[src/rtl/load_store_unit.sv]
// Load/store unit: turns byte/halfword/word requests into aligned word accesses on
// the data memory port. Optional macro LSU_MISALIGN_TRAP_EN turns misaligned accesses into errors.
module load_store_unit #(
  parameter int READ_LATENCY = 1
) (
  input  logic        clk,
  input  logic        reset,
  input  logic        req_valid,
  output logic        req_ready,
  input  logic        req_we,
  input  logic [2:0]  req_funct3,
  input  logic [31:0] req_addr,
  input  logic [31:0] req_wdata,
  output logic        rsp_valid,
  output logic [31:0] rsp_rdata,
  output logic        rsp_err,
  output logic [31:0] mem_a,
  output logic [31:0] mem_wd,
  output logic        mem_we,
  input  logic [31:0] mem_rd
);

  typedef enum logic [2:0] {IDLE, RD_WAIT, WRITE, RMW_RD, RMW_WR, RESP} state_t;

  state_t      state, state_nxt;
  logic [3:0]  cnt;
  logic        we_q, err_q;
  logic [2:0]  f3_q;
  logic [31:0] addr_q, wdata_q, word_q;
  logic        accept, bad_f3, misalign, req_err;
  logic [31:0] byte_sh, half_sh, load_data, lane_mask, lane_data, merged;

  assign accept = req_valid && req_ready;

  always_comb begin
    bad_f3   = req_we ? (req_funct3 > 3'b010)
                      : (req_funct3 == 3'b011 || req_funct3[2:1] == 2'b11);
    misalign = 1'b0;
`ifdef LSU_MISALIGN_TRAP_EN
    // funct3[1:0] = 01 covers LH/LHU/SH, 10 covers LW/SW
    case (req_funct3[1:0])
      2'b01:   misalign = req_addr[0];
      2'b10:   misalign = |req_addr[1:0];
      default: misalign = 1'b0;
    endcase
`endif
    req_err = bad_f3 | misalign;
  end

  always_ff @(posedge clk or negedge reset) begin
    if (!reset) begin
      state   <= IDLE;
      cnt     <= 4'd0;
      we_q    <= 1'b0;
      err_q   <= 1'b0;
      f3_q    <= 3'd0;
      addr_q  <= 32'd0;
      wdata_q <= 32'd0;
      word_q  <= 32'd0;
    end else begin
      state <= state_nxt;
      if (accept) begin
        we_q    <= req_we;
        err_q   <= req_err;
        f3_q    <= req_funct3;
        addr_q  <= req_addr;
        wdata_q <= req_wdata;
        if (state_nxt == RD_WAIT || state_nxt == RMW_RD)
          cnt <= 4'(READ_LATENCY);
      end else if (state == RD_WAIT || state == RMW_RD) begin
        if (cnt != 4'd0)
          cnt <= cnt - 4'd1;
        if (cnt <= 4'd1)
          word_q <= mem_rd;
      end
    end
  end

  always_comb begin
    state_nxt = state;
    case (state)
      IDLE: begin
        if (accept) begin
          if (req_err)                     state_nxt = RESP;
          else if (!req_we)                state_nxt = RD_WAIT;
          else if (req_funct3[1:0] == 2'b10) state_nxt = WRITE;
          else                             state_nxt = RMW_RD;
        end
      end
      RD_WAIT: if (cnt <= 4'd1) state_nxt = RESP;
      RMW_RD:  if (cnt <= 4'd1) state_nxt = RMW_WR;
      WRITE:   state_nxt = RESP;
      RMW_WR:  state_nxt = RESP;
      RESP:    state_nxt = IDLE;
      default: state_nxt = IDLE;
    endcase
  end

  // Lane extraction for loads and lane merge for sub-word stores
  always_comb begin
    byte_sh = word_q >> {addr_q[1:0], 3'b000};
    half_sh = word_q >> {addr_q[1], 4'b0000};
    case (f3_q)
      3'b000:  load_data = {{24{byte_sh[7]}}, byte_sh[7:0]};
      3'b100:  load_data = {24'd0, byte_sh[7:0]};
      3'b001:  load_data = {{16{half_sh[15]}}, half_sh[15:0]};
      3'b101:  load_data = {16'd0, half_sh[15:0]};
      default: load_data = word_q;
    endcase
    if (f3_q[1:0] == 2'b00) begin
      lane_mask = 32'h0000_00FF << {addr_q[1:0], 3'b000};
      lane_data = {4{wdata_q[7:0]}};
    end else begin
      lane_mask = 32'h0000_FFFF << {addr_q[1], 4'b0000};
      lane_data = {2{wdata_q[15:0]}};
    end
    merged = (word_q & ~lane_mask) | (lane_data & lane_mask);
  end

  always_comb begin
    req_ready = (state == IDLE);
    rsp_valid = 1'b0;
    rsp_rdata = 32'd0;
    rsp_err   = 1'b0;
    mem_a     = 32'd0;
    mem_wd    = 32'd0;
    mem_we    = 1'b0;
    case (state)
      RD_WAIT, RMW_RD: mem_a = {addr_q[31:2], 2'b00};
      WRITE: begin
        mem_a  = {addr_q[31:2], 2'b00};
        mem_wd = wdata_q;
        mem_we = 1'b1;
      end
      RMW_WR: begin
        mem_a  = {addr_q[31:2], 2'b00};
        mem_wd = merged;
        mem_we = 1'b1;
      end
      RESP: begin
        rsp_valid = 1'b1;
        rsp_err   = err_q;
        rsp_rdata = (err_q || we_q) ? 32'd0 : load_data;
      end
      default: ;
    endcase
  end

endmodule
[config.mk]
export PLATFORM = ihp-sg13g2
export DESIGN_NAME = load_store_unit
export DESIGN_NICKNAME = d
export VERILOG_FILES = /design/src/rtl/load_store_unit.sv
export SDC_FILE = /design/constraint.sdc
export NUM_CORES = 1
export LEC_CHECK = 0
export ABC_CLOCK_PERIOD_IN_PS = 1900
export BUFFER_PORTS_ARGS = -buffer_cell sg13g2_buf_2
export CELL_PAD_IN_SITES_DETAIL_PLACEMENT = 0
export CELL_PAD_IN_SITES_GLOBAL_PLACEMENT = 1
export CORE_UTILIZATION = 46
export CTS_CLUSTER_DIAMETER = 40
export DETAILED_ROUTE_END_ITERATION = 12
export GPL_TIMING_DRIVEN = 0
export PLACE_DENSITY_LB_ADDON = 0.1
export RECOVER_POWER = 50
export SETUP_SLACK_MARGIN = 0.02
export SYNTH_ARGS = -nofsm -noshare
export SYNTH_HDL_FRONTEND = slang
export SYNTH_SLANG_ARGS = --single-unit
[constraint.sdc]
create_clock -name clk -period 1.9 [get_ports clk]
set_input_delay 0.285 -clock clk [delete_from_list [all_inputs] [get_ports clk]]
set_output_delay 0.285 -clock clk [all_outputs]
set_load 0.01 [all_outputs]
==> results of run 1 <==
[synth_stat cells, types with 2 or more instances]
master,number
buf_4,12
nor2b_1,11
a22oi_1,19
nand2b_1,4
nand3_1,82
dfrbpq_1,108
and3_1,2
nor2_1,12
a21oi_2,12
or4_1,2
or2_1,4
buf_8,9
and2_1,32
buf_16,9
nor3_2,4
a21o_1,19
a221oi_1,3
nor2b_2,2
nor3_1,2
mux2_1,108
nor2_2,2
xnor2_1,2
o21ai_1,16
a21oi_1,28
buf_1,9
nand2_1,52
nand2_2,2
buf_2,15
inv_1,17
[power by group through the flow]
stage	Clock (W)	Combinational [W]	Sequential (W)
floorplan	0	0.00340	0.00498
global placement	0	0.00472	0.00535
detailed placement	0	0.00499	0.00535
CTS	0.00195	0.00509	0.00533
global route	0.00203	0.00554	0.00544
finish	0.00193	0.00513	0.00532
[layout make-up]
type	instances	area share, %
clock inverters	4	0.150
flip-flops and latches	108	36.6
multi-input cells	423	34.5
clock buffers	17	5.18
tie cells	2	0.100
repair buffers	263	16.7
inverters	17	0.652
plain buffers	53	6.08
[per-stage QoR]
stage | hold slack, ns | util, %
finish | 0.173 | 59.7
global placement | 0.276 | 54.3
detailed placement | 0.298 | 56.1
global route | 0.142 | 59.7
floorplan | 0.261 | -
CTS | 0.153 | 59.6
[sequential cells by signal, summed over array words and instances (netlist names)]
signal and count:
err_q 1, addr_q 32, word_q 32, we_q 1, cnt 4, state 3
f3_q 3, wdata_q 32
[critical path: cells and delay by family (launching register included)]
kind	cells	cell delay (ns)
buf+inv	8	0.70
simple gates	3	0.25
flops	1	0.18
compound gates	1	0.09
[what timing repair did]
action,4_1_cts,5_1_grt
gates resized for setup,20,32
pin swaps,2,8
setup endpoints to repair,85,73
setup buffers,2,3
[final timing paths]
path                               from    endpoint  slack, ns  cells after the start
max                            state[0]   mem_wd[6]        0.1                     12
min                        req_wdata[7]  wdata_q[7]       0.17                      2
max reg2reg                    state[1]   addr_q[3]       0.15                      9
min reg2reg                      cnt[3]      cnt[3]       0.29                      2
max in group asynchronous         reset  addr_q[13]       0.68                      6
min in group asynchronous         reset   addr_q[1]       0.50                      3
[logic make-up (layout without fill, tap and decap cells)]
family                    count (synthesis)  after routing  share of synthesized area (%)
buffers and inverters                    71            354                           9.59
other                                     1              2                         0.0639
xor gates and xnor gates                  2              2                          0.256
muxes                                   108            108                           17.3
AOI/OAI and AO/OA                        97             97                           9.37
and+or+nand+nor                         216            216                           16.9
DFF                                     108            108                           46.6
[routing by layer]
layer,wire length (um),track usage [%],up-vias
Metal2,15300,26.9,2546
Metal4,1140,0.169,0
Metal5,0,0,-
Metal1,-,-,2762
Metal3,13500,17.0,132
==> flow_summary.json, run 1 <==
{
  "num_vias": 5440,
  "port_buffers": 200,
  "wl_per_cell_um": 33.8,
  "seqPwrFrac_pct": 42.9,
  "fillers": 1275,
  "sw_frac_of_total_pct": 30.5,
  "post_drt_via_cell_ratio": 6.13,
  "leakagePower_nw": 730,
  "required_ns": 1.62,
  "drv_fanout": 1,
  "grt_first_pass_wirelength_mm": 43.5,
  "cts_root_buffer": "buf_8",
  "clk_pin_slew_ns": 0.03,
  "cts_hold_buf": 0,
  "instances_no_fill": 887,
  "dpl_worst_slack_ns": -0.0155,
  "grt_pass1_vias": 5739,
  "post-route-drc-count": 0,
  "p_clk_share_pct": 15.6,
  "ir_drop_mv": 11.5,
  "final_common_cell": "buf_2",
  "status": "finished, violations left",
  "finalCritPeriodShare_pct": 94.9,
  "num_rows": 41,
  "synth_top_area_cell": "dfrbpq_1",
  "cts-htree-levels": 4,
  "crit_type": "reg2out",
  "slowest_delay_ns": 0.18,
  "drv_slew": 0,
  "cts_buffers": 17,
  "synthFlopType": "dfrbpq_1",
  "start_kind": "flip-flop",
  "yosysSeqAreaShare_pct": 46.6,
  "start_util_pct": 46.8,
  "post-dp-hpwl_mm": 24.4,
  "finClkSkew_ns": 0.00384,
  "slew_headroom_pct": 80.2,
  "antenna_cells": 0,
  "synthTopCellsByArea": "dfrbpq_1 (47%), mux2_1 (17%), nand3_1 (6.6%), buf_16 (3.6%), nand2_1 (3.3%)",
  "clock-sinks": 108,
  "p_total_w": 0.0124,
  "hold_violations": 0,
  "hold_path_class": "in2reg",
  "combPwrFrac_pct": 41.4,
  "worstPathArrival_ns": 1.52,
  "synthesis.area_um2": 11400,
  "grt_usage_pct": 10.8,
  "clkLatencyLatePin_ns": 0.30,
  "fmax_ghz": 0.554,
  "dr.pass1.iters": 4,
  "area_growth_pct": 27.5,
  "register_area_um2": 5290,
  "antenna_found_initial": 0,
  "ios": 203,
  "drv_cap": 0,
  "end_kind": "primary output",
  "path_common_cell": "buf_8",
  "place_area_um2": 13600,
  "fp.dieW_um": 192,
  "p_per_area_nw_per_um2": 856,
  "worst_slew_pin_slew_ns": 0.496,
  "n_tap_cell": 0,
  "worstPathMaxFanout": 8,
  "cts_tree": "done",
  "p_int_w": 0.00861,
  "ys_seq_elements": 108,
  "overflow": 0,
  "ant_nets": 0,
  "fin_setup_tns_ns": 0,
  "grt_max_degree": 17,
  "avgSynthCellArea_um2": 18.8,
  "layout_common_cells": "buf_2 (222), mux2_1 (108), dfrbpq_1 (106)",
  "routed_wl_mm": 30.0,
  "final_area_um2": 14500,
  "multiInputGateArea_um2": 5000,
  "drt_iter0_drc": 289,
  "dp_cells": 862,
  "coreArea_um2": 24300,
  "cp_cell_sequence": "buf_8 > buf_4 > nor2_2 > and2_1 > buf_8 > buf_16 > buf_8 > buf_4 > buf_8 > nand3_1 > o21ai_1 > buf_2",
  "fin_ws_ns": 0.0960,
  "rsz0062_at_grt": "yes",
  "fin_nets": 988,
  "fp.dieH_um": 192,
  "finalCriticalPeriod_ns": 1.80,
  "die-area_um2": 36900,
  "synthCells": 603,
  "final_layout_size_suffix_gt1_share_pct": 34.6,
  "gp_congestion": 0.557,
  "crit_slowest_cell": "dfrbpq_1",
  "setup_viol_count_final": 0,
  "synth_top_area_share_pct": 46.6,
  "violations": "max-fanout violations",
  "cts_buffer_depth": 2,
  "ys_warn_count": 1,
  "ys_types": 33,
  "p_sw_w": 0.00378
}
(Power assumes the default switching activity.)
==> run 2: changes to the inputs <==
--- a/config.mk
+++ b/config.mk
@@ -7,9 +7,9 @@
 export LEC_CHECK = 0
 export ABC_CLOCK_PERIOD_IN_PS = 1900
 export BUFFER_PORTS_ARGS = -buffer_cell sg13g2_buf_2
-export CELL_PAD_IN_SITES_DETAIL_PLACEMENT = 0
-export CELL_PAD_IN_SITES_GLOBAL_PLACEMENT = 1
-export CORE_UTILIZATION = 46
+export CELL_PAD_IN_SITES_DETAIL_PLACEMENT = 1
+export CELL_PAD_IN_SITES_GLOBAL_PLACEMENT = 2
+export CORE_UTILIZATION = 38
 export CTS_CLUSTER_DIAMETER = 40
 export DETAILED_ROUTE_END_ITERATION = 12
 export GPL_TIMING_DRIVEN = 0
==> run 2 against run 1 <==
Maximum frequency is 1.1% higher. Via count decreased by 1.4%. Utilization fell by 9.8 points. Largest cell class unchanged. Register-to-register slack improved by 0.13 ns. Combinational power rose by 4%. Critical endpoint is now mem_wd[19]. The run still ends with max-fanout violations unresolved. Die area rose by 17%.
==> flow_summary.json, run 2 (synthesis gave the netlist of run 1 again) <==
{
  "status": "finished, violations left",
  "violations": "max-fanout violations",
  "start_kind": "flip-flop",
  "ios": 203,
  "final_layout_size_suffix_gt1_share_pct": 36.5,
  "final_common_cell": "buf_2",
  "fp.dieW_um": 208,
  "ir_drop_mv": 6.97,
  "coreArea_um2": 29300,
  "end_kind": "primary output",
  "post_drt_via_cell_ratio": 6.07,
  "metal2_length_mm": 17.4,
  "cts_tree": "done",
  "grt_usage_pct": 10.3,
  "fin_nets": 984,
  "required_ns": 1.62,
  "routed_wl_mm": 33.5,
  "antenna_found_initial": 0,
  "cts_root_buffer": "buf_8",
  "post-route-util_pct": 49.8,
  "hold_violations": 0,
  "post-route-drc-count": 0,
  "port_buffers": 200,
  "clkLatencyLatePin_ns": 0.31,
  "gp_congestion": 0.561,
  "drv_cap": 0,
  "fmax_ghz": 0.561,
  "wl_metal3_mm": 15.2,
  "leakagePower_nw": 962,
  "worstPathMaxFanout": 8,
  "hold-path-cell-count": 2,
  "antenna_cells": 0,
  "p_per_area_nw_per_um2": 864,
  "wl_per_cell_um": 37.9,
  "cts-htree-levels": 4,
  "critical_path.top_delay_family": "buffers and inverters",
  "crit_cells": 10,
  "grt_pass1_vias": 5969,
  "start_util_pct": 38.7,
  "crit_buf_inv": 6,
  "worstPathArrival_ns": 1.50,
  "dr.pass1.iters": 4,
  "overflow": 0,
  "setup_viol_count_final": 0,
  "die-area_um2": 43200,
  "finalCritPeriodShare_pct": 93.9,
  "path_common_cell": "buf_2",
  "slew_headroom_pct": 87.9,
  "clock-sinks": 108,
  "cp_cell_sequence": "buf_8 > buf_8 > nor2_2 > and2_2 > buf_1 > buf_2 > buf_2 > nand3_1 > nand3_1 > buf_2",
  "cts_buffer_depth": 2,
  "final_area_um2": 14600,
  "crit_slowest_cell": "dfrbpq_2",
  "fp.dieH_um": 208,
  "finalCriticalPeriod_ns": 1.78,
  "worst_slew_pin_slew_ns": 0.302,
  "ant_nets": 0,
  "area_growth_pct": 28.6,
  "place_area_um2": 13600,
  "slowest_delay_ns": 0.18,
  "p_total_w": 0.0126,
  "fin_setup_tns_ns": 0,
  "layout_common_cells": "buf_2 (228), mux2_1 (108), dfrbpq_1 (104)",
  "hold_path_class": "in2reg",
  "crit_type": "reg2out",
  "finClkSkew_ns": 0.00484,
  "num_vias": 5364,
  "drt_iter0_drc": 185,
  "drv_slew": 0,
  "reg2reg_depth": 9,
  "grt_first_pass_wirelength_mm": 48.2,
  "top_regs": "addr_q: 32 flops, wdata_q: 32 flops, word_q: 32 flops",
  "metal4WireLength_um": 902,
  "n_tap_cell": 0,
  "grt_max_degree": 17,
  "clk_pin_slew_ns": 0.03,
  "post-dp-hpwl_mm": 27.8,
  "num_rows": 45,
  "rsz0062_at_grt": "yes",
  "cts_buffers": 17,
  "drv_fanout": 1
}
run 2: final cells by class:
cell class / instances / area (um2)
Inverter: 17 / 94.3
Sequential cell: 108 / 5300
Tie cell: 2 / 14.5
Timing Repair Buffer: 260 / 2420
Multi-Input combinational cell: 423 / 5000
Clock inverter: 4 / 21.8
Clock buffer: 17 / 749
Fill cell: 1920 / 14700
Buffer: 52 / 1000
run 2: per-layer routing:
layer   global-route usage (%)  share of wire [%]  vias to the layer above
Metal5                       0                  0                        -
Metal1                       -                  -                     2757
Metal3                    16.8                 45                       98
Metal2                    25.0                 52                     2509
Metal4                   0.349                2.7                        0
run 2: per-stage QoR:
| step | instances | setup WS [ns] | hold slack, ns |
|---|---|---|---|
| 2_1_floorplan | 604 | 0.764 | 0.261 |
| 3_3_place_gp | 804 | 0.00600 | 0.278 |
| 3_5_place_dp | 860 | -0.109 | 0.283 |
| 4_1_cts | 883 | 0.0180 | 0.149 |
| 5_1_grt | 883 | -0.00184 | 0.135 |
| 6_report | 883 | 0.116 | 0.172 |
run 2: path summary, 6_finish.rpt:
check	end	startpoint	slack [ns]
worst max-delay path	mem_wd[19]	state[1]	0.12
worst min register to register	we_q	we_q	0.29
worst max register to register	addr_q[4]	state[1]	0.28
max in group asynchronous	addr_q[6]	reset	0.69
min in group asynchronous	wdata_q[30]	reset	0.43
worst min-delay path	word_q[7]	mem_rd[7]	0.17
run 2: timing repair:
action | in CTS | in global routing
pin swaps | 4 | 8
resized for setup | 28 | 34
setup buffers | 2 | 2
hold buffers | 0 | 0
endpoints found under the setup margin | 89 | 88
run 2: power breakdown:
group	internal, W	switching [W]
Clock	0.00127	0.000677
Sequential	0.00461	0.000721
Combinational	0.00283	0.00250
run 2: worst reg2reg max path, stage delays in order (launching register included):
cell	delay (ns)
dfrbpq_2	0.18
buf_8	0.07
buf_8	0.08
nor3_2	0.19
nand2_2	0.10
buf_8	0.10
buf_2	0.21
buf_16	0.14
buf_1	0.22
mux2_1	0.20
==> run 3: changes to the inputs <==
--- a/config.mk
+++ b/config.mk
@@ -9,6 +9,7 @@
 export BUFFER_PORTS_ARGS = -buffer_cell sg13g2_buf_2
 export CELL_PAD_IN_SITES_DETAIL_PLACEMENT = 1
 export CELL_PAD_IN_SITES_GLOBAL_PLACEMENT = 2
+export CORE_MARGIN = 25
 export CORE_UTILIZATION = 38
 export CTS_CLUSTER_DIAMETER = 40
 export DETAILED_ROUTE_END_ITERATION = 12
==> run 3 against run 2 <==
The run still ends with max-fanout violations unresolved. Non-clock buffer count unchanged. Utilization about the same. Setup slack improved by 0.034 ns. Global-route usage decreased by 0.94 points. Critical path depth increased by 1. Critical path type unchanged. Critical endpoint is now mem_wd[5].
==> flow_summary.json, run 3 (synthesis gave the netlist of run 1 again) <==
{
  "status": "finished, violations left",
  "violations": "max-fanout violations",
  "fp.dieW_um": 223,
  "worstPathMaxFanout": 8,
  "min_from": "req_addr[27]",
  "routed_wl_mm": 34.8,
  "start_kind": "flip-flop",
  "fp.dieH_um": 223,
  "reg2reg_depth": 9,
  "fin_ws_ns": 0.150,
  "p_sw_w": 0.00394,
  "sw_frac_of_total_pct": 31.1,
  "finClkSkew_ns": 0.00915,
  "metal2_length_mm": 18.5,
  "top_regs": "addr_q: 32 flops, wdata_q: 32 flops, word_q: 32 flops",
  "min_delay_worst_endpoint": "addr_q[27]",
  "grt_max_degree": 17,
  "slew_headroom_pct": 81.5,
  "final_common_cell": "buf_2",
  "finalCriticalPeriod_ns": 1.75,
  "drt_iter0_drc": 281,
  "start_util_pct": 38.7,
  "coreArea_um2": 29300,
  "hold_violations": 0,
  "metal4WireLength_um": 744,
  "setup_viol_count_final": 0,
  "antenna_found_initial": 0,
  "p_int_w": 0.00870,
  "num_vias": 5395,
  "crit_type": "reg2out",
  "cts_buffer_depth": 2,
  "worstPathArrival_ns": 1.46,
  "place_area_um2": 13600,
  "area_growth_pct": 28.6,
  "final_layout_size_suffix_gt1_share_pct": 35.7,
  "ir_drop_mv": 11.4,
  "fillers": 1945,
  "dpl_worst_slack_ns": -0.114,
  "dp_cells": 861,
  "leakagePower_nw": 962,
  "n_tap_cell": 0,
  "drv_slew": 0,
  "hold-path-cell-count": 2,
  "p_clk_share_pct": 15.4,
  "rsz0062_at_grt": "yes",
  "combPwrFrac_pct": 42.4,
  "wl_metal3_mm": 15.5,
  "hold_path_class": "in2reg",
  "cts_hold_buf": 0,
  "required_ns": 1.62,
  "p_per_area_nw_per_um2": 866,
  "grt_pass1_vias": 6154,
  "overflow": 0,
  "die-area_um2": 49700,
  "gp_congestion": 0.556,
  "fmax_ghz": 0.572,
  "port_buffers": 200,
  "clock-sinks": 108,
  "post_drt_via_cell_ratio": 6.11,
  "seqPwrFrac_pct": 42.2,
  "finalCritPeriodShare_pct": 92.1,
  "grt_usage_pct": 9.37,
  "cts_buffers": 17,
  "drv_fanout": 1,
  "final_area_um2": 14600,
  "post-route-drc-count": 0,
  "clkLatencyLatePin_ns": 0.31,
  "end_kind": "primary output",
  "rr_endpoint": "addr_q[1]",
  "cts_tree": "done",
  "post-dp-hpwl_mm": 29.0,
  "num_rows": 45,
  "dr.pass1.iters": 5,
  "cts-htree-levels": 4,
  "cts_root_buffer": "buf_8",
  "worst_slew_pin_slew_ns": 0.464,
  "layout_common_cells": "buf_2 (221), mux2_1 (108), dfrbpq_1 (105)",
  "r2r-start": "state[0]",
  "instances_no_fill": 883,
  "clk_pin_slew_ns": 0.03,
  "ios": 203,
  "drv_cap": 0,
  "grt_first_pass_wirelength_mm": 49.9,
  "antenna_cells": 0,
  "ant_nets": 0,
  "wl_per_cell_um": 39.4,
  "fin_nets": 984,
  "r2r_slack_ns": 0.17
}
[run 3: cell types whose count changed in the layout (fill, tap and decap cells not counted), moves of 2 or more]
cell     previous run  this run
a21oi_1            24        22
a21oi_2            16        18
buf_1              42        49
buf_2             228       221
buf_8              19        17
[run 3: final cells by class]
type                            instances  area (um2)  share of cell area [%]
Buffer                                 51         882                    6.04
Clock buffer                           17         749                    5.13
Clock inverter                          4        21.8                   0.149
Inverter                               17        94.3                   0.646
Multi-Input combinational cell        423        5000                    34.3
Sequential cell                       108        5300                    36.3
Tie cell                                2        14.5                  0.0994
Timing Repair Buffer                  261        2540                    17.4
[run 3: worst max-delay path, stage by stage, from the launching register on]
cell and delay, ns:
dfrbpq_1 0.18, buf_8 0.08, buf_16 0.07, nor2_2 0.07, and2_2 0.16, buf_16 0.09
buf_16 0.07, buf_8 0.07, buf_16 0.07, nand3_1 0.08, o21ai_1 0.08, buf_2 0.13
[run 3: worst max path at each step]
stage / depth (start not counted) / start / to / slack, ns
global placement: 1 / reset / word_q[26] / 0.00002
finish: 11 / state[1] / mem_wd[5] / 0.15
detailed placement: 12 / state[1] / mem_wd[5] / -0.11
global route: 11 / state[0] / mem_wd[5] / 0.01
floorplan: 8 / f3_q[0] / rsp_rdata[21] / 0.76
CTS: 8 / addr_q[0] / mem_wd[5] / 0.02
[run 3: power by group through the flow]
stage                     clock network (W)  registers (W)  logic (W)
final                               0.00195        0.00533    0.00536
after global placement                    0        0.00535    0.00486
after floorplan                           0        0.00498    0.00340
after detailed placement                  0        0.00536    0.00516
after CTS                           0.00198        0.00535    0.00535
after global routing                0.00206        0.00546    0.00583
[run 3: metrics by stage]
stage	total power (W)	util, %	TNS, ns	hold slack (ns)
after floorplan	0.00838	-	0	0.261
after global placement	0.0102	45.0	0	0.281
after detailed placement	0.0105	46.4	-0.635	0.287
after CTS	0.0127	49.6	0	0.146
after global routing	0.0133	49.8	0	0.124
final	0.0126	49.8	0	0.167
[run 3: per-layer routing]
layer,part of all wire [%],global-route usage (%),vias up
Metal5,0,0,-
Metal3,45,15.0,77
Metal1,-,-,2766
Metal2,53,23.2,2552
Metal4,2.1,0.170,0
[run 3: timing repair]
item	CTS	global route
endpoints found under the setup margin	91	93
hold endpoints to repair	0	0
gates resized for setup	41	33
pin swaps	6	10
setup buffers	2	2
